$ cat config.mk
export PLATFORM = asap7
export DESIGN_NAME = alu_op_sequencer
export DESIGN_NICKNAME = d
export VERILOG_FILES = /design/src/rtl/alu_pkg.sv /design/src/rtl/cla_adder.sv /design/src/rtl/alu_op_sequencer.sv
export SDC_FILE = /design/constraint.sdc
export NUM_CORES = 1
export LEC_CHECK = 0
export ABC_AREA = 0
export BUFFER_PORTS_ARGS = -buffer_cell BUFx2_ASAP7_75t_R
export CAP_MARGIN = 25
export CORE_AREA = 1 1 24.6 24.8
export CORNER = BC
export CTS_CLUSTER_DIAMETER = 20
export CTS_CLUSTER_SIZE = 30
export DETAILED_ROUTE_END_ITERATION = 12
export DIE_AREA = 0 0 25.6 25.8
export GPL_TIMING_DRIVEN = 0
export PLACE_DENSITY_LB_ADDON = 0.25
export SYNTH_ARGS = -nofsm -noshare
export SYNTH_HDL_FRONTEND = slang
export SYNTH_SLANG_ARGS = --single-unit
$ cat constraint.sdc
# times in ps, capacitances in fF
create_clock -name clk -period 1155 [get_ports clk]
set_input_delay 173.25 -clock clk [delete_from_list [all_inputs] [get_ports clk]]
set_output_delay 173.25 -clock clk [all_outputs]
set_load 1 [all_outputs]
$ cat src/rtl/alu_pkg.sv
// Shared encodings and sizes for the ALU operation sequencer and its adder path.
package alu_pkg;

  localparam int DATA_W    = 32;
  localparam int CNT_W     = 6;
  localparam int MUL_ITERS = 32;

  typedef enum logic [1:0] {
    OP_ADD  = 2'b00,
    OP_SUB  = 2'b01,
    OP_MULU = 2'b10,
    OP_RSVD = 2'b11
  } op_e;

  typedef enum logic [1:0] {
    S_IDLE = 2'b00,
    S_EXEC = 2'b01,
    S_MUL  = 2'b10,
    S_DONE = 2'b11
  } state_e;

endpackage

$ cat src/rtl/cla_adder.sv
// 32-bit adder with 4-bit generate/propagate groups and lookahead carries between groups.
// sign flags two's-complement overflow when unsign=0 and is held low for unsigned adds.
module cla_adder (
  input  logic [31:0] A,
  input  logic [31:0] D,
  input  logic        Cnt,
  input  logic        unsign,
  output logic [31:0] S,
  output logic        Cout,
  output logic        sign
);

  logic [31:0] g, p;
  logic [7:0]  gg, pg;
  logic [32:0] c;

  assign g = A & D;
  assign p = A ^ D;

  always_comb begin
    gg = '0;
    pg = '0;
    for (int k = 0; k < 8; k++) begin
      gg[k] = g[4*k+3] | (p[4*k+3] & g[4*k+2]) | (p[4*k+3] & p[4*k+2] & g[4*k+1]) |
              (p[4*k+3] & p[4*k+2] & p[4*k+1] & g[4*k]);
      pg[k] = &p[4*k +: 4];
    end
  end

  // Group carry-outs come from the group G/P terms, not from the last ripple bit.
  always_comb begin
    c    = '0;
    c[0] = Cnt;
    for (int k = 0; k < 8; k++) begin
      for (int j = 0; j < 3; j++)
        c[4*k+j+1] = g[4*k+j] | (p[4*k+j] & c[4*k+j]);
      c[4*k+4] = gg[k] | (pg[k] & c[4*k]);
    end
  end

  assign S    = p ^ c[31:0];
  assign Cout = c[32];
  assign sign = ~unsign & (A[31] == D[31]) & (S[31] != A[31]);

endmodule

$ cat src/rtl/alu_op_sequencer.sv
// Sequences one shared cla_adder for ADD/SUB and a 32-iteration shift-add MULU.
// Build option ALU_MUL_ZERO_SKIP_EN: MULU with a zero operand finishes in one cycle.
module alu_op_sequencer
  import alu_pkg::*;
#(
  parameter int DATA_W = alu_pkg::DATA_W,
  parameter int CNT_W  = alu_pkg::CNT_W
) (
  input  logic              clk,
  input  logic              rst_n,
  input  logic              start_valid,
  output logic              start_ready,
  input  logic [1:0]        op,
  input  logic [DATA_W-1:0] opa,
  input  logic [DATA_W-1:0] opb,
  input  logic              unsign_in,
  output logic              res_valid,
  input  logic              res_ready,
  output logic [DATA_W-1:0] res_lo,
  output logic [DATA_W-1:0] res_hi,
  output logic              carry_out,
  output logic              ovf,
  output logic              err
);

  state_e            state, state_nxt;
  op_e               op_q;
  logic [DATA_W-1:0] mcand_q, lo_q, hi_q;
  logic              uns_q;
  logic [CNT_W-1:0]  cnt_q;

  logic              accept, zero_skip, mul_last;
  logic [DATA_W-1:0] add_a, add_d, add_s;
  logic              add_cin, add_uns, add_cout, add_sign;
  logic              mul_c;
  logic [DATA_W-1:0] mul_s, hi_nxt, lo_nxt;

  assign start_ready = rst_n & (state == S_IDLE);
  assign res_valid   = (state == S_DONE);
  assign accept      = start_valid & start_ready;
  assign mul_last    = (cnt_q == CNT_W'(MUL_ITERS - 1));

`ifdef ALU_MUL_ZERO_SKIP_EN
  assign zero_skip = (op_e'(op) == OP_MULU) && ((opa == '0) || (opb == '0));
`else
  assign zero_skip = 1'b0;
`endif

  // Operand A register doubles as the multiplicand; lo_q holds opb, then the shifting multiplier.
  always_comb begin
    add_a   = mcand_q;
    add_d   = lo_q;
    add_cin = 1'b0;
    add_uns = uns_q;
    if (state == S_MUL) begin
      add_a   = hi_q;
      add_d   = mcand_q;
      add_uns = 1'b1;
    end else if (op_q == OP_SUB) begin
      add_d   = ~lo_q;
      add_cin = 1'b1;
    end
  end

  cla_adder u_add (
    .A      (add_a),
    .D      (add_d),
    .Cnt    (add_cin),
    .unsign (add_uns),
    .S      (add_s),
    .Cout   (add_cout),
    .sign   (add_sign)
  );

  assign mul_c  = lo_q[0] & add_cout;
  assign mul_s  = lo_q[0] ? add_s : hi_q;
  assign hi_nxt = {mul_c, mul_s[DATA_W-1:1]};
  assign lo_nxt = {mul_s[0], lo_q[DATA_W-1:1]};

  always_ff @(posedge clk or negedge rst_n) begin
    if (!rst_n) state <= S_IDLE;
    else        state <= state_nxt;
  end

  always_comb begin
    state_nxt = state;
    case (state)
      S_IDLE: if (accept)
                state_nxt = (op_e'(op) == OP_MULU && !zero_skip) ? S_MUL : S_EXEC;
      S_EXEC: state_nxt = S_DONE;
      S_MUL:  if (mul_last) state_nxt = S_DONE;
      S_DONE: if (res_ready) state_nxt = S_IDLE;
      default: state_nxt = S_IDLE;
    endcase
  end

  always_ff @(posedge clk or negedge rst_n) begin
    if (!rst_n) begin
      op_q      <= OP_ADD;
      mcand_q   <= '0;
      lo_q      <= '0;
      hi_q      <= '0;
      uns_q     <= 1'b0;
      cnt_q     <= '0;
      res_lo    <= '0;
      res_hi    <= '0;
      carry_out <= 1'b0;
      ovf       <= 1'b0;
      err       <= 1'b0;
    end else begin
      case (state)
        S_IDLE: if (accept) begin
          op_q    <= op_e'(op);
          mcand_q <= opa;
          lo_q    <= opb;
          hi_q    <= '0;
          uns_q   <= unsign_in;
          cnt_q   <= '0;
          err     <= 1'b0;
        end
        S_EXEC: begin
          res_hi <= '0;
          err    <= (op_q == OP_RSVD);
          // A skipped MULU lands here too and yields an all-zero product.
          if (op_q == OP_ADD || op_q == OP_SUB) begin
            res_lo    <= add_s;
            carry_out <= add_cout;
            ovf       <= add_sign;
          end else begin
            res_lo    <= '0;
            carry_out <= 1'b0;
            ovf       <= 1'b0;
          end
        end
        S_MUL: begin
          hi_q  <= hi_nxt;
          lo_q  <= lo_nxt;
          cnt_q <= cnt_q + CNT_W'(1);
          if (mul_last) begin
            res_hi    <= hi_nxt;
            res_lo    <= lo_nxt;
            carry_out <= 1'b0;
            ovf       <= 1'b0;
          end
        end
        default: ;
      endcase
    end
  end

endmodule

$ cat asap7_excerpts/config.mk
# Excerpt of asap7/config.mk
# The design's config.mk overrides what is set with ?=.
export DONT_USE_CELLS          = *x1p*_ASAP7* *xp*_ASAP7*
export DONT_USE_CELLS          += SDF* ICG*
export PLACE_DENSITY ?= 0.60
export MIN_ROUTING_LAYER       ?= M2
export MIN_CLK_ROUTING_LAYER   ?= M4
export MAX_ROUTING_LAYER       ?= M7
$ cat asap7_excerpts/tech.lef
# Excerpt of asap7/lef/asap7_tech_1x_201209.lef
LAYER M1
  TYPE ROUTING ;
  DIRECTION VERTICAL ;
  PITCH 0.036 ;
  WIDTH 0.018 ;
END M1
LAYER M2
  TYPE ROUTING ;
  DIRECTION HORIZONTAL ;
  WIDTH 0.018 ;
  PITCH 0.045 0.036 ;
END M2
LAYER M3
  TYPE ROUTING ;
  DIRECTION VERTICAL ;
  PITCH 0.036 ;
  WIDTH 0.018 ;
END M3
LAYER M4
  TYPE ROUTING ;
  DIRECTION HORIZONTAL ;
  PITCH 0.048 ;
  WIDTH 0.024 ;
END M4
LAYER M5
  TYPE ROUTING ;
  DIRECTION VERTICAL ;
  PITCH 0.048 ;
  WIDTH 0.024 ;
END M5
LAYER M6
  TYPE ROUTING ;
  DIRECTION HORIZONTAL ;
  PITCH 0.064 ;
  WIDTH 0.032 ;
END M6
LAYER M7
  TYPE ROUTING ;
  DIRECTION VERTICAL ;
  PITCH 0.064 ;
  WIDTH 0.032 ;
  TYPE ROUTING ;
  DIRECTION VERTICAL ;
END M7
# Excerpt of asap7/lef/asap7sc7p5t_28_R_1x_220121a.lef
SITE asap7sc7p5t
  CLASS CORE ;
  SIZE 0.054 BY 0.270 ;
END asap7sc7p5t
$ cat asap7_excerpts/setRC.tcl
# Excerpt of asap7/setRC.tcl
# kohm/um and fF/um, for estimates until the routed wires are extracted.
set_layer_rc -layer M2 -resistance 4.62311E-02 -capacitance 1.84542E-01
set_layer_rc -layer M3 -resistance 3.63251E-02 -capacitance 1.53955E-01
set_layer_rc -layer M4 -resistance 2.03083E-02 -capacitance 1.89434E-01
set_layer_rc -layer M5 -resistance 1.93005E-02 -capacitance 1.71593E-01
set_layer_rc -layer M6 -resistance 1.18619E-02 -capacitance 1.76146E-01
set_layer_rc -layer M7 -resistance 1.25311E-02 -capacitance 1.47030E-01
set_wire_rc -signal -resistance 3.23151E-02 -capacitance 1.73323E-01
set_wire_rc -clock -resistance 5.13971E-02 -capacitance 1.44549E-01
$ cat asap7_excerpts/cells.lib
/* An excerpt, not the whole library; the values are those that the flow read. Cells: for some kinds
   of gate, the type with the most instances after synthesis (run 1). Some cells of the worst setup
   path after layout (run 1) are included. Delay tables are given for some arcs of that path. Of an
   arc's conditions, only those that set its delay on the path are kept. The other tables are
   samples, cut to their first index points. All files have the units and conditions of the first.
   Other cells, attributes and tables are omitted. */
/* asap7/lib/NLDM/asap7sc7p5t_AO_RVT_FF_nldm_211120.lib.gz */
library (asap7sc7p5t_AO_RVT_FF_nldm_211120) {
  delay_model : table_lookup;
  capacitive_load_unit (1,ff);
  leakage_power_unit : "1pW";
  time_unit : "1ps";
  voltage_unit : "1V";
  input_threshold_pct_fall : 50;
  input_threshold_pct_rise : 50;
  nom_temperature : 0;
  nom_voltage : 0.77;
  output_threshold_pct_fall : 50;
  output_threshold_pct_rise : 50;
  slew_lower_threshold_pct_fall : 10;
  slew_lower_threshold_pct_rise : 10;
  slew_upper_threshold_pct_fall : 90;
  slew_upper_threshold_pct_rise : 90;
  operating_conditions (PVT_0P77V_0C) {
    process : 1;
    temperature : 0;
    voltage : 0.77;
  }
  cell (AO21x1_ASAP7_75t_R) {
    area : 0.08748;
    leakage_power () {
      value : 82.0151;
    }
    pin (Y) {
      direction : output;
      function : "(A1 * A2) + (B)";
    }
    pin (A1) {
      direction : input;
      capacitance : 0.620008;
    }
    pin (A2) {
      direction : input;
      capacitance : 0.634173;
    }
    pin (B) {
      direction : input;
      capacitance : 0.634463;
    }
  }
}
/* asap7/lib/NLDM/asap7sc7p5t_INVBUF_RVT_FF_nldm_220122.lib.gz */
library (asap7sc7p5t_INVBUF_RVT_FF_nldm_211120) {
  cell (BUFx2_ASAP7_75t_R) {
    area : 0.0729;
    leakage_power () {
      value : 86.9786;
    }
    pin (Y) {
      direction : output;
      function : "A";
    }
    pin (A) {
      direction : input;
      capacitance : 0.577042;
    }
  }
  cell (INVx1_ASAP7_75t_R) {
    area : 0.04374;
    leakage_power () {
      value : 32.6162;
    }
    pin (Y) {
      direction : output;
      function : "!A";
    }
    pin (A) {
      direction : input;
      capacitance : 0.683716;
    }
  }
}
/* asap7/lib/NLDM/asap7sc7p5t_SIMPLE_RVT_FF_nldm_211120.lib.gz */
library (asap7sc7p5t_SIMPLE_RVT_FF_nldm_250407) {
  lu_table_template (delay_template_7x7) {
    variable_1 : input_net_transition;
    variable_2 : total_output_net_capacitance;
  }
  cell (FAx1_ASAP7_75t_R) {
    area : 0.20412;
    pin (CON) {
      direction : output;
      function : "(!A * !B) + (!A * !CI) + (!B * !CI)";
      timing () {
        related_pin : "A";
        timing_sense : negative_unate;
        timing_type : combinational;
        when : "(!B * CI)";
        cell_fall (delay_template_7x7) {
          index_1 ("5, 10, 20, 40, 80, 160, 320");
          index_2 ("0.72, 1.44, 2.88, 5.76, 11.52, 23.04, 46.08");
          values ( \
            "11.2868, 14.2678, 20.1642, 31.8846, 55.2723, 101.961, 195.449", \
            "12.3864, 15.3753, 21.2833, 33.0175, 56.4085, 103.143, 196.633", \
            "14.2631, 17.4043, 23.3177, 35.0709, 58.4742, 105.228, 198.661", \
            "16.9753, 20.5431, 27.0434, 39.0475, 62.503, 109.279, 202.736", \
            "20.6857, 25.0048, 32.6845, 46.1267, 70.4982, 117.272, 210.781", \
            "25.0819, 30.6385, 40.4044, 56.6744, 84.2886, 133.316, 226.885", \
            "29.6008, 37.0411, 49.752, 70.578, 104.432, 160.376, 258.969" \
          );
        }
      }
    }
    pin (SN) {
      direction : output;
      function : "(A * B * !CI) + (A * !B * CI) + (!A * B * CI) + (!A * !B * !CI)";
    }
    pin (A) {
      direction : input;
      capacitance : 2.04328;
    }
    pin (B) {
      direction : input;
      capacitance : 2.24198;
    }
    pin (CI) {
      direction : input;
      capacitance : 1.65129;
    }
  }
  cell (NAND2x1_ASAP7_75t_R) {
    area : 0.08748;
    cell_leakage_power : 73.0228;
    leakage_power () {
      value : 73.0228;
    }
    pin (Y) {
      direction : output;
      function : "(!A) + (!B)";
    }
    pin (A) {
      direction : input;
      capacitance : 1.07898;
    }
    pin (B) {
      direction : input;
      capacitance : 1.08055;
    }
  }
}
/* asap7/lib/NLDM/asap7sc7p5t_SEQ_RVT_FF_nldm_220123.lib */
library (asap7sc7p5t_SEQ_RVT_FF_nldm_220123) {
  lu_table_template (delay_template_7x7) {
    variable_1 : input_net_transition;
    variable_2 : total_output_net_capacitance;
  }
  power_lut_template (passive_power_template_7x1) {
    variable_1 : input_transition_time;
  }
  cell (DFFASRHQNx1_ASAP7_75t_R) {
    area : 0.37908;
    leakage_power () {
      value : 190.671;
    }
    pin (QN) {
      direction : output;
      function : "IQN";
      timing () {
        related_pin : "CLK";
        timing_sense : non_unate;
        timing_type : rising_edge;
        cell_fall (delay_template_7x7) {
          index_1 ("5, 10, 20, 40, 80, 160, 320");
          index_2 ("0.72, 1.44, 2.88, 5.76, 11.52, 23.04, 46.08");
          values ( \
            "36.5224, 40.4407, 46.7566, 56.3899, 71.9257, 99.6584, 153.253", \
            "38.0546, 41.9779, 48.2945, 57.9249, 73.4601, 101.169, 154.744", \
            "40.8568, 44.7739, 51.0991, 60.73, 76.2625, 103.966, 157.508", \
            "45.0069, 48.9207, 55.2367, 64.8754, 80.4174, 108.155, 161.747", \
            "50.5199, 54.4289, 60.7485, 70.3828, 85.9414, 113.695, 167.257", \
            "57.7569, 61.6462, 67.9493, 77.5765, 93.1119, 120.851, 174.49", \
            "66.8251, 70.6945, 76.9778, 86.5942, 102.135, 129.85, 183.41" \
          );
        }
      }
    }
    pin (CLK) {
      direction : input;
      capacitance : 0.503152;
      internal_power () {
        when : "(!D * !RESETN * !SETN * !QN)";
        rise_power (passive_power_template_7x1) {
          index_1 ("5, 10, 20");
          values ( \
            "0.3345, 0.32966, 0.324972" \
          );
        }
      }
    }
    pin (D) {
      direction : input;
      capacitance : 0.623429;
    }
    pin (RESETN) {
      direction : input;
      capacitance : 0.802909;
    }
    pin (SETN) {
      direction : input;
      capacitance : 1.16446;
    }
    ff (IQN,IQNN) {
      clear : "!SETN";
      clocked_on : "CLK";
      next_state : "!D";
      preset : "!RESETN";
    }
  }
}
[The excerpt's cells in the synthesized netlist (run 1)]
Instances and area
  DFFASRHQNx1: count 174, area 65.960 µm²
  INVx1: count 174, area 7.611 µm²
  AO21x1: count 153, area 13.384 µm²
  BUFx2: count 94, area 6.853 µm²
  NAND2x1: count 78, area 6.823 µm²
  FAx1: count 24, area 4.899 µm²
  types not in the excerpt (42): count 518, area 59.370 µm²
  total: count 1215, area 164.900 µm²

[Worst setup path after layout (run 1), arc by arc]
Loads are pin plus wire capacitance. Wire resistance can move a delay away from a plain table lookup.
Start of the path
  path kind: register to register
  launch clock arrival: 60.9 ps
Arcs
  DFFASRHQNx1: timing arc CLK -> QN, edges rise -> fall, wire delay to the input 0.0 ps, input transition 10.4 ps, fanout 1, load capacitance 1.46 fF, cell delay 42.2 ps
  BUFx6f: timing arc A -> Y, edges fall -> fall, wire delay to the input 0.1 ps, input transition 19.2 ps, fanout 10, load capacitance 13.41 fF, cell delay 20.6 ps
  INVx6: timing arc A -> Y, edges fall -> rise, wire delay to the input 1.6 ps, input transition 16.8 ps, fanout 9, load capacitance 11.12 fF, cell delay 11.3 ps
  NAND2x2: timing arc A -> Y, edges rise -> fall, wire delay to the input 0.6 ps, input transition 16.6 ps, fanout 9, load capacitance 9.85 fF, cell delay 15.6 ps
  BUFx2: timing arc A -> Y, edges fall -> fall, wire delay to the input 2.8 ps, input transition 38.2 ps, fanout 10, load capacitance 10.91 fF, cell delay 33.8 ps
  BUFx2: timing arc A -> Y, edges fall -> fall, wire delay to the input 0.5 ps, input transition 33.1 ps, fanout 10, load capacitance 9.23 fF, cell delay 31.0 ps
  BUFx2: timing arc A -> Y, edges fall -> fall, wire delay to the input 0.4 ps, input transition 28.2 ps, fanout 10, load capacitance 9.84 fF, cell delay 29.0 ps
  BUFx2: timing arc A -> Y, edges fall -> fall, wire delay to the input 5.0 ps, input transition 34.0 ps, fanout 10, load capacitance 12.87 fF, cell delay 34.7 ps
  BUFx2: timing arc A -> Y, edges fall -> fall, wire delay to the input 3.3 ps, input transition 39.2 ps, fanout 10, load capacitance 11.06 fF, cell delay 33.9 ps
  AO21x1: timing arc A1 -> Y, edges fall -> fall, wire delay to the input 1.2 ps, input transition 34.0 ps, fanout 1, load capacitance 2.31 fF, cell delay 26.1 ps
  FAx1: timing arc B -> CON, edges fall -> rise, wire delay to the input 0.2 ps, input transition 15.6 ps, fanout 3, load capacitance 2.31 fF, cell delay 26.4 ps
  AND2x2: timing arc B -> Y, edges rise -> rise, wire delay to the input 0.3 ps, input transition 41.1 ps, fanout 1, load capacitance 0.61 fF, cell delay 20.8 ps
  [3 not listed]
  OA211x2: timing arc A1 -> Y, edges rise -> rise, wire delay to the input 0.5 ps, input transition 13.9 ps, fanout 3, load capacitance 4.25 fF, cell delay 26.3 ps
  AOI211x1: timing arc A1 -> Y, edges rise -> fall, wire delay to the input 1.5 ps, input transition 20.2 ps, fanout 1, load capacitance 1.64 fF, cell delay 17.9 ps
  OR3x2: timing arc A -> Y, edges fall -> fall, wire delay to the input 0.4 ps, input transition 25.5 ps, fanout 1, load capacitance 2.18 fF, cell delay 29.8 ps
  FAx1: timing arc A -> CON, edges fall -> rise, wire delay to the input 0.2 ps, input transition 12.4 ps, fanout 1, load capacitance 0.75 fF, cell delay 16.2 ps
  INVx1: timing arc A -> Y, edges rise -> fall, wire delay to the input 0.0 ps, input transition 25.4 ps, fanout 2, load capacitance 2.85 fF, cell delay 15.3 ps
  FAx1: timing arc A -> CON, edges fall -> rise, wire delay to the input 0.2 ps, input transition 19.8 ps, fanout 1, load capacitance 2.14 fF, cell delay 25.3 ps
  FAx1: timing arc A -> CON, edges rise -> fall, wire delay to the input 0.1 ps, input transition 39.6 ps, fanout 3, load capacitance 2.65 fF, cell delay 25.8 ps
  XOR2x2: timing arc B -> Y, edges fall -> rise, wire delay to the input 0.3 ps, input transition 36.9 ps, fanout 2, load capacitance 2.40 fF, cell delay 33.8 ps
  NOR2x1: timing arc B -> Y, edges rise -> fall, wire delay to the input 0.2 ps, input transition 12.5 ps, fanout 1, load capacitance 1.05 fF, cell delay 8.5 ps
  XNOR2x2: timing arc B -> Y, edges fall -> rise, wire delay to the input 0.1 ps, input transition 14.5 ps, fanout 2, load capacitance 1.51 fF, cell delay 23.0 ps
  AND3x1: timing arc C -> Y, edges rise -> rise, wire delay to the input 0.1 ps, input transition 9.4 ps, fanout 1, load capacitance 1.14 fF, cell delay 19.2 ps
  AO21x1: timing arc B -> Y, edges rise -> rise, wire delay to the input 0.2 ps, input transition 12.1 ps, fanout 1, load capacitance 0.68 fF, cell delay 12.2 ps
End of the path
  arrival: 724.5 ps
  data required time: 1201.4 ps
  setup slack: 476.8 ps

==> flow_metrics.py, run 1 <==
metrics = {
    "outcome": {
        "outcome": "completed",
    },
    "setup_path": {
        "reg2reg_depth": 26,
        "cpMaxStageDelayCell": "DFFASRHQNx1",
        "r2r_end": "res_hi[30]$_DFFE_PN0P_",
        "worstReg2RegStart": "state[1]$_DFFE_PN0P_",
        "crit_family": "buffers and inverters",
        "crit_fanout": 10,
        "criticalPathCategory": "reg -> reg",
        "cp_common_cell": "BUFx2",
        "worstPathRequired_ps": 1201,
        "endpoint_kind": "register",
        "cpPeakStageDelay_ps": 42,
        "reg2reg_slack_ps": 477,
        "crit_arrival_ps": 725,
        "crit_buf_inv": 8,
        "crit_path_start_kind": "register",
    },
    "die": {
        "ios": 140,
        "rows": 87,
        "core_area_um2": 553,
        "start_util_pct": 29.8,
        "die_w_um": 25.6,
        "die_area_um2": 660,
        "fp.dieH_um": 25.8,
    },
    "power": {
        "total_leakage_power_uw": 0.124,
        "p_per_area_nw_per_um2": 2170,
        "ir_drop_v": 0.00119,
    },
    "final_layout": {
        "drive_above_1_share_pct": 34.8,
        "layout.filler_cells": 2782,
        "nNetsFinal": 1643,
        "synthToLayoutAreaGrowth_pct": 18.7,
        "antenna_cells": 0,
    },
    "synth": {
        "syn_area_per_cell_um2": 0.136,
        "ys_seq_area_share_pct": 40.0,
        "ys.flop_type": "DFFASRHQNx1",
        "ys_ff_latch": 174,
        "synth_cells": 1215,
        "yosysTopAreaCell": "DFFASRHQNx1",
        "yosysWarnings": 1,
        "synthTopCellsByArea": "DFFASRHQNx1 (40%), AO21x1 (8.1%), INVx1 (4.6%)",
        "synth_cell_types": 48,
        "netlist.area_leader.share_pct": 40.0,
        "synthArstFlopShare_pct": 100,
        "synth_area_um2": 165,
    },
    "detailed_routing": {
        "via_count": 13000,
        "vias_per_cell": 7.52,
        "wl_um": 5020,
        "dr.pass1.iters": 4,
        "antenna_left": 0,
        "wire_per_inst_um": 2.89,
        "drtIter0Drc": 398,
        "route.detailed.drc": 0,
    },
    "clock_network": {
        "cts_tree": "built",
        "cts_root_buf": "BUFx8",
        "clock_path_buffers": 2,
        "clkLatencyLatePin_ps": 62,
        "cts.htree.levels": 4,
        "ctsResizeCount": 0,
        "cts_buffers": 17,
        "cts_sinks": 174,
        "hold_buffers": 0,
        "postCtsSetupBuffers": 0,
        "clk_pin_slew_ps": 11,
    },
    "global_route": {
        "track_usage_pct": 9.07,
        "grt_pass1_wl_um": 7160,
        "grt_pass1_vias": 11400,
        "grt-ovfl-total": 0,
        "grt_max_degree": 64,
    },
    "timing": {
        "worst_slack_ps": 477,
        "drv_slew": 0,
        "fmaxAchievable_mhz": 1470,
        "setup_viol": 0,
        "skew_ps": 5.40,
        "finalHoldViolations": 0,
        "worst_slew_pin_slew_ps": 106,
        "fin_crit_ps": 678,
        "slew_headroom_pct": 66.9,
        "finalCritPeriodShare_pct": 58.7,
        "rsz0062_at_grt": "false",
        "fin_setup_tns_ps": 0,
    },
    "flow_run": {
        "cap_violations": 0,
    },
    "hold_path": {
        "min_to": "cnt_q[5]$_DFFE_PN0P_",
        "hold_class": "reg -> reg",
        "hold_start": "cnt_q[5]$_DFFE_PN0P_",
        "hold_path_depth": 1,
    },
    "placement": {
        "hpwl_um": 3980,
        "pre_cts_slack_ps": 487,
        "place_congestion": 0.607,
        "io_buffers": 138,
    },
}
==> flip-flops by register name, indices dropped and copies added, names as in the netlist, 2 cells and up <==
signal	cells
mcand_q	32
res_lo	32
hi_q	32
res_hi	32
lo_q	32
state	2
cnt_q	6
op_q	2
==> placed cells by master, fill, tap and decap left out, drive strengths merged, types with 20 or more instances in the layout <==
master     netlist  routed
AO21           154     154
XOR2            20      20
AOI21           36      36
AND3            59      59
DFFASRHQN      174     174
OAI21           21      21
OA21            54      54
OA211           57      57
FA              24      24
BUF            104     267
AND2            47      47
NOR2            48      48
TIEHI            1     174
NAND2           80      80
INV            178     187
OR3             32      32
==> report_power, final <==
| group | switching [uW] | internal [uW] |
|---|---|---|
| Combinational | 12.4 | 5.38 |
| Sequential | 0 | 147 |
| Clock | 105 | 154 |
| Total | 118 | 307 |
==> kinds of logic (layout without fill, tap and decap cells) <==
kind of cell	Yosys count	after routing	synth area share (%)
and+or+nand+nor	289	289	15.8
AOI/OAI and AO/OA	396	396	26.9
xor gates and xnor gates	39	39	3.79
adders and majority gates	34	34	3.77
other	1	174	0.0265
buffers and inverters	282	455	9.75
DFF	174	174	40.0
==> worst max-delay path by stage <==
stage | endpoint | from | cells past startpoint
floorplan | res_hi[30]$_DFFE_PN0P_ | state[1]$_DFFE_PN0P_ | 26
global placement | start_ready | rst_n | 4
detailed placement | res_hi[30]$_DFFE_PN0P_ | state[1]$_DFFE_PN0P_ | 26
CTS | res_hi[30]$_DFFE_PN0P_ | state[1]$_DFFE_PN0P_ | 26
global route | res_hi[30]$_DFFE_PN0P_ | state[1]$_DFFE_PN0P_ | 26
finish | res_hi[30]$_DFFE_PN0P_ | state[1]$_DFFE_PN0P_ | 26
==> worst reg2reg max path, delay by kind of cell, from the launching register on <==
family	cells	stage delay (ps)
buf+inv	8	223
compound gates	7	151
simple gates	5	95
fa+ha+maj	4	94
xor+xnor	2	57
flops	1	42
==> area by class of cell <==
cell class	count	area (um^2)	area share [%]
sequential	174	66.0	33.7
clock inverter	10	1.15	0.588
timing repair buffer	141	11.1	5.64
tie	174	7.61	3.89
buffer	104	8.11	4.14
clock buffer	22	6.04	3.08
tap	174	5.07	2.59
multi-input combinational	758	82.8	42.3
inverter	178	7.98	4.07
==> through the flow <==
stage               utilization, %  cells  hold slack [ps]  cell area [um^2]  power [uW]
detailed placement            34.1   1703             38.2               189         169
floorplan                        -   1388             36.7               172         156
finish                        35.4   1735             38.2               196         425
global route                  35.4   1735             39.5               196         436
CTS                           35.4   1735             38.4               196         428
global placement              33.9   1700             37.6               188         168
==> per-layer routing <==
| layer | track usage [%] | routed length (um) |
|---|---|---|
| M2 | 22.5 | 2060 |
| M3 | 17.5 | 2360 |
| M4 | 2.41 | 487 |
| M5 | 2.06 | 114 |
| M6 | 0 | 0 |
| M7 | 0 | 0 |
==> synth_stat cells (12+ instances only) <==
cell         number
OA31x2           12
AOI21x1          36
OAI21x1          21
FAx1             24
OA222x2          18
BUFx2            94
DFFASRHQNx1     174
OA21x2           54
INVx1           174
AND2x2           45
OR3x1            31
XNOR2x2          19
AND3x1           59
NOR2x1           48
NAND2x1          78
XOR2x2           20
AO21x1          153
AO32x1           18
OA211x2          57
No activity file was read; power rests on OpenSTA's default activity.
==> inputs of run 2 (changes only) <==
==> constraint.sdc (replaced) <==
# times in ps, capacitances in fF
create_clock -name clk -period 640 [get_ports clk]
set_input_delay 96 -clock clk [delete_from_list [all_inputs] [get_ports clk]]
set_output_delay 96 -clock clk [all_outputs]
set_load 1 [all_outputs]
==> run 2 against run 1 <==
Net effect:
- cell count shrank 0.17%
- die area unchanged
- global-route usage is essentially flat
- setup slack worse by 450 ps
- largest cell class unchanged
- combinational power up 80%
- critical path depth shrank 3
- power up 80%
- register-to-register slack got worse by 450 ps
- fmax is 10% higher
- clock power up 81%
- via count fell by 1.3%
- largest power group unchanged
- critical endpoint unchanged
- sequential power is 81% higher
==> flow_metrics.py, run 2 (synthesis gave the netlist of run 1 again) <==
metrics = {
    "timing": {
        "finalCritPeriodShare_pct": 96.1,
        "fmaxAchievable_mhz": 1630,
        "rsz0062_at_grt": "false",
        "worst_slew_pin_slew_ps": 141,
        "skew_ps": 5.74,
        "fin_crit_ps": 615,
        "slew_headroom_pct": 56.0,
        "drv_slew": 0,
        "setup_viol": 0,
        "whs_ps": 38.1,
        "worst_slack_ps": 24.7,
        "finalHoldViolations": 0,
    },
    "die": {
        "fp.dieH_um": 25.8,
        "die_area_um2": 660,
        "rows": 87,
        "ios": 140,
        "die_w_um": 25.6,
        "start_util_pct": 29.8,
        "core_area_um2": 553,
    },
    "final_layout": {
        "final_cell_mix": "BUFx2 (228), INVx1 (174), DFFASRHQNx1 (174), TIEHIx1 (174), AO21x1 (153)",
        "final_area_um2": 196,
        "stdcell_count": 1732,
        "synthToLayoutAreaGrowth_pct": 18.6,
        "antenna_cells": 0,
        "layout.filler_cells": 2780,
        "nNetsFinal": 1640,
        "drive_above_1_share_pct": 34.7,
        "final_common_cell": "BUFx2",
        "finalCoreUtilization_pct": 35.4,
    },
    "power": {
        "pwr-share-comb_pct": 4.2,
        "total_leakage_power_uw": 0.124,
        "p_switching_uw": 213,
        "p_clk_share_pct": 61.1,
        "internal-power_uw": 553,
        "seqPwrFrac_pct": 34.7,
        "ir_drop_v": 0.00215,
        "p_sw_share_pct": 27.8,
        "p_per_area_nw_per_um2": 3920,
    },
    "setup_path": {
        "reg2reg_depth": 23,
        "crit_arrival_ps": 661,
        "worstReg2RegStart": "state[1]$_DFFE_PN0P_",
        "crit_path_start_kind": "register",
        "endpoint_kind": "register",
        "crit_path_start": "state[1]$_DFFE_PN0P_",
        "crit_fanout": 36,
        "reg2reg_slack_ps": 25,
        "worstPathRequired_ps": 686,
        "criticalPathCategory": "reg -> reg",
        "endpoint": "res_hi[30]$_DFFE_PN0P_",
        "r2r_end": "res_hi[30]$_DFFE_PN0P_",
    },
    "placement": {
        "place_congestion": 0.607,
        "dp.cells": 1703,
        "postPlaceCellArea_um2": 189,
        "io_buffers": 138,
        "hpwl_um": 3980,
        "pre_cts_slack_ps": -27.5,
    },
    "detailed_routing": {
        "vias_per_cell": 7.43,
        "dr.pass1.iters": 7,
        "antenna_left": 0,
        "route.detailed.drc": 0,
        "via_count": 12900,
        "wl_um": 4980,
        "wire_per_inst_um": 2.88,
        "drtIter0Drc": 421,
    },
    "clock_network": {
        "cts_tree": "built",
        "clock_path_buffers": 2,
        "postCtsSetupBuffers": 0,
        "clk_pin_slew_ps": 11,
        "cts_root_buf": "BUFx8",
        "cts_buffers": 17,
        "clkLatencyLatePin_ps": 62,
        "cts.htree.levels": 4,
        "cts_sinks": 174,
    },
    "global_route": {
        "track_usage_pct": 9.04,
        "grt-ovfl-total": 0,
        "grt_pass1_wl_um": 7140,
        "grt_max_degree": 64,
        "grt_pass1_vias": 11300,
    },
    "hold_path": {
        "hold_class": "reg -> reg",
    },
    "flow_run": {
        "cap_violations": 0,
    },
    "outcome": {
        "outcome": "completed",
    },
}
## run 2: timing repair
item / CTS / global route
pin swaps: 0 / 0
resized for setup: 1 / 2
hold buffers: 0 / 0
endpoints found under the setup margin: 10 / 4
## run 2: per-layer routing
metal	part of all wire (%)	wire length, um	global-route usage [%]
M6	0.16	8	0
M5	2.3	113	2.04
M2	41	2020	22.6
M3	47	2340	17.4
M4	10	497	2.29
M7	0	0	0
## run 2: area by class of cell
type | instances | area (um^2) | area share, %
inverters | 178 | 7.98 | 4.08
well taps | 174 | 5.07 | 2.59
flip-flops and latches | 174 | 66.0 | 33.7
repair buffers | 141 | 11.1 | 5.65
clock buffers | 22 | 6.04 | 3.09
clock inverters | 10 | 1.15 | 0.589
multi-input cells | 758 | 82.8 | 42.3
plain buffers | 101 | 7.95 | 4.06
tie cells | 174 | 7.61 | 3.89
## run 2: worst min-delay path by stage
stage                          from                    to  slack (ps)  depth (start not counted)
2_1_floorplan  cnt_q[5]$_DFFE_PN0P_  cnt_q[5]$_DFFE_PN0P_          37                          1
3_3_place_gp   cnt_q[5]$_DFFE_PN0P_  cnt_q[5]$_DFFE_PN0P_          38                          1
3_5_place_dp   cnt_q[5]$_DFFE_PN0P_  cnt_q[5]$_DFFE_PN0P_          38                          1
4_1_cts        cnt_q[5]$_DFFE_PN0P_  cnt_q[5]$_DFFE_PN0P_          38                          1
5_1_grt        cnt_q[5]$_DFFE_PN0P_  cnt_q[5]$_DFFE_PN0P_          39                          1
6_report       cnt_q[5]$_DFFE_PN0P_  cnt_q[5]$_DFFE_PN0P_          38                          1
## run 2: metrics by stage
stage	power [uW]	TNS, ps
2_1_floorplan	282	0
3_3_place_gp	303	-65.0
3_5_place_dp	304	-76.3
4_1_cts	772	0
5_1_grt	787	0
6_report	766	0
## run 2: worst max-delay path, cell delays in order, from the launching register on
cell and delay [ps]:
DFFASRHQNx1 42, BUFx6f 21, INVx6 11, NAND2x2 29
BUFx4f 39, BUFx2 31, AO21x1 26, FAx1 26
AND2x2 21, OA211x2 19, OA22x2 18, OA222x2 29
OA211x2 27, AOI211x1 18, OR3x2 30, FAx1 16
INVx1 15, FAx1 25, FAx1 26, XOR2x2 34
NOR2x1 8, XNOR2x2 23, AND3x1 19, AO21x1 12
## run 2: power by group through the flow
stage	Sequential [uW]	Combinational (uW)	Clock (uW)
after floorplan	272	10.0	0
after global placement	274	29.4	0
after detailed placement	272	32.2	0
after CTS	266	32.2	474
after global routing	266	34.5	487
final	266	32.2	468
==> inputs of run 3 (changes only) <==
==> constraint.sdc (replaced) <==
# times in ps, capacitances in fF
create_clock -name clk -period 640 [get_ports clk]
set_input_delay 32 -clock clk [delete_from_list [all_inputs] [get_ports clk]]
set_output_delay 32 -clock clk [all_outputs]
set_load 1 [all_outputs]
==> run 3 against run 2 <==
Net effect:
- highest routed layer unchanged
- clock-buffer cell count unchanged
- critical path depth unchanged
- clock skew up 0.35 ps
- non-clock buffer count up 106
- clock power about the same
==> flow_metrics.py, run 3 (synthesis gave the netlist of run 1 again) <==
metrics = {
    "die": {
        "fp.dieH_um": 25.8,
        "die_area_um2": 660,
        "die_w_um": 25.6,
        "start_util_pct": 29.8,
        "core_area_um2": 553,
        "rows": 87,
        "ios": 140,
    },
    "detailed_routing": {
        "wl_um": 5010,
        "drtIter0Drc": 399,
        "wire_per_inst_um": 2.73,
        "vias_per_cell": 7.26,
        "route.detailed.drc": 0,
        "dr.pass1.iters": 4,
        "antenna_left": 0,
        "via_count": 13300,
    },
    "placement": {
        "io_buffers": 138,
        "hpwl_um": 3980,
        "place_congestion": 0.607,
    },
    "timing": {
        "skew_ps": 6.09,
        "rsz0062_at_grt": "false",
        "whs_ps": 2.70,
        "drv_slew": 0,
        "fmaxAchievable_mhz": 1610,
        "slew_headroom_pct": 55.0,
        "setup_viol": 0,
        "fin_setup_tns_ps": 0,
        "finalHoldViolations": 0,
        "fin_crit_ps": 619,
        "finalCritPeriodShare_pct": 96.8,
        "worst_slew_pin_slew_ps": 144,
    },
    "setup_path": {
        "worstPathCellList": "BUFx6f, INVx6, NAND2x2, BUFx4f, BUFx2, AO21x1, FAx1, OR2x2, OA211x2, OA22x2, OA222x2, OA211x2, AOI211x1, OR3x2, FAx1, INVx1, FAx1, FAx1, XOR2x2, NOR2x1, XNOR2x2, AND3x1, AO21x1",
        "cpMaxStageDelayCell": "DFFASRHQNx1",
        "cpPeakStageDelay_ps": 42,
        "crit_fanout": 36,
        "crit_path_start_kind": "register",
        "reg2reg_slack_ps": 21,
        "reg2reg_depth": 23,
        "criticalPathCategory": "reg -> reg",
        "worstPathRequired_ps": 686,
        "crit_family": "compound AO/OA/AOI/OAI gates",
        "crit_buf_inv": 5,
        "cp_common_cell": "FAx1",
        "worstReg2RegStart": "state[1]$_DFFE_PN0P_",
        "crit_arrival_ps": 666,
        "r2r_end": "res_hi[30]$_DFFE_PN0P_",
        "endpoint_kind": "register",
    },
    "clock_network": {
        "cts.htree.levels": 4,
        "cts_tree": "built",
        "postCtsSetupBuffers": 0,
        "cts_root_buf": "BUFx8",
        "cts_buffers": 17,
        "cts_sinks": 174,
        "clock_path_buffers": 2,
        "clkLatencyLatePin_ps": 64,
        "clk_pin_slew_ps": 12,
    },
    "flow_run": {
        "cap_violations": 0,
    },
    "global_route": {
        "grt_max_degree": 64,
        "grt_pass1_vias": 11800,
        "track_usage_pct": 9.13,
        "grt-ovfl-total": 0,
        "grt_pass1_wl_um": 7250,
    },
    "hold_path": {
        "hold_class": "in -> reg",
        "min_to": "lo_q[31]$_DFFE_PN0P_",
        "hold_start": "opb[31]",
        "hold_path_depth": 3,
    },
    "power": {
        "total_leakage_power_uw": 0.129,
        "ir_drop_v": 0.00219,
        "p_total_uw": 781,
        "p_per_area_nw_per_um2": 3840,
    },
    "final_layout": {
        "antenna_cells": 0,
        "final_common_cell": "BUFx2",
        "nNetsFinal": 1746,
        "final_cell_mix": "BUFx2 (334), INVx1 (174), DFFASRHQNx1 (174), TIEHIx1 (174), AO21x1 (153)",
        "synthToLayoutAreaGrowth_pct": 23.3,
        "drive_above_1_share_pct": 38.8,
    },
    "outcome": {
        "outcome": "completed",
    },
}
run 3: cell count changes in the layout (fill, tap and decap cells not counted):
| cell | change |
|---|---|
| BUFx2 | +106 |
run 3: worst max path at each step:
stage / startpoint / to / slack [ps] / depth (start not counted)
6_report: state[1]$_DFFE_PN0P_ / res_hi[30]$_DFFE_PN0P_ / 21 / 23
5_1_grt: state[1]$_DFFE_PN0P_ / res_hi[30]$_DFFE_PN0P_ / 2 / 23
4_1_cts: state[1]$_DFFE_PN0P_ / res_hi[30]$_DFFE_PN0P_ / 10 / 24
3_5_place_dp: state[1]$_DFFE_PN0P_ / res_hi[30]$_DFFE_PN0P_ / -28 / 26
3_3_place_gp: state[1]$_DFFE_PN0P_ / res_hi[30]$_DFFE_PN0P_ / -24 / 26
2_1_floorplan: state[1]$_DFFE_PN0P_ / res_hi[30]$_DFFE_PN0P_ / 51 / 26
run 3: routing by layer:
layer | vias to the layer above | part of all wire [%] | routed length (um) | GRT usage [%]
M2 | 7593 | 42 | 2090 | 22.9
M5 | 6 | 2.4 | 118 | 2.06
M7 | - | 0 | 0 | 0
M6 | 0 | 0.080 | 4 | 0
M1 | 4748 | - | - | -
M4 | 110 | 8.7 | 437 | 2.09
M3 | 883 | 47 | 2360 | 17.7
run 3: repair_timing:
action	in CTS	in global routing
resized for setup	1	2
endpoints found under the setup margin	10	4
hold buffers	106	0
hold endpoints to repair	100	0
pin swaps	0	0
run 3: final cells by class:
cell class / count / area [um^2]
tie cells: 174 / 7.61
inverters: 178 / 7.98
well taps: 174 / 5.07
fillers: 2820 / 350
clock inverters: 10 / 1.15
repair buffers: 247 / 18.8
multi-input cells: 758 / 82.8
clock buffers: 22 / 6.04
flip-flops and latches: 174 / 66.0
plain buffers: 101 / 7.95
run 3: power by group:
part	total [uW]	internal (uW)	switching, uW
clock network	469	279	191
registers	266	266	0
logic	45.3	19.7	25.5
run 3: metrics by stage:
stage	cell area, um^2	setup WS [ps]	instances	util [%]
after CTS	203	10.2	1839	36.8
after detailed placement	189	-27.5	1703	34.1
after global placement	188	-24.4	1700	33.9
after global routing	203	1.51	1838	36.8
after floorplan	172	51.2	1388	-
final	203	20.5	1838	36.8
run 3: worst register-to-register path, stage by stage, from the launching register on:
cell and delay (ps):
DFFASRHQNx1 42, BUFx6f 21, INVx6 12, NAND2x2 30, BUFx4f 66, BUFx2 35, AO21x1 27, FAx1 26
OR2x2 21, OA211x2 19, OA22x2 18, OA222x2 29, OA211x2 27, AOI211x1 19, OR3x2 30, FAx1 16
INVx1 15, FAx1 25, FAx1 26, XOR2x2 34, NOR2x1 9, XNOR2x2 23, AND3x1 19, AO21x1 12
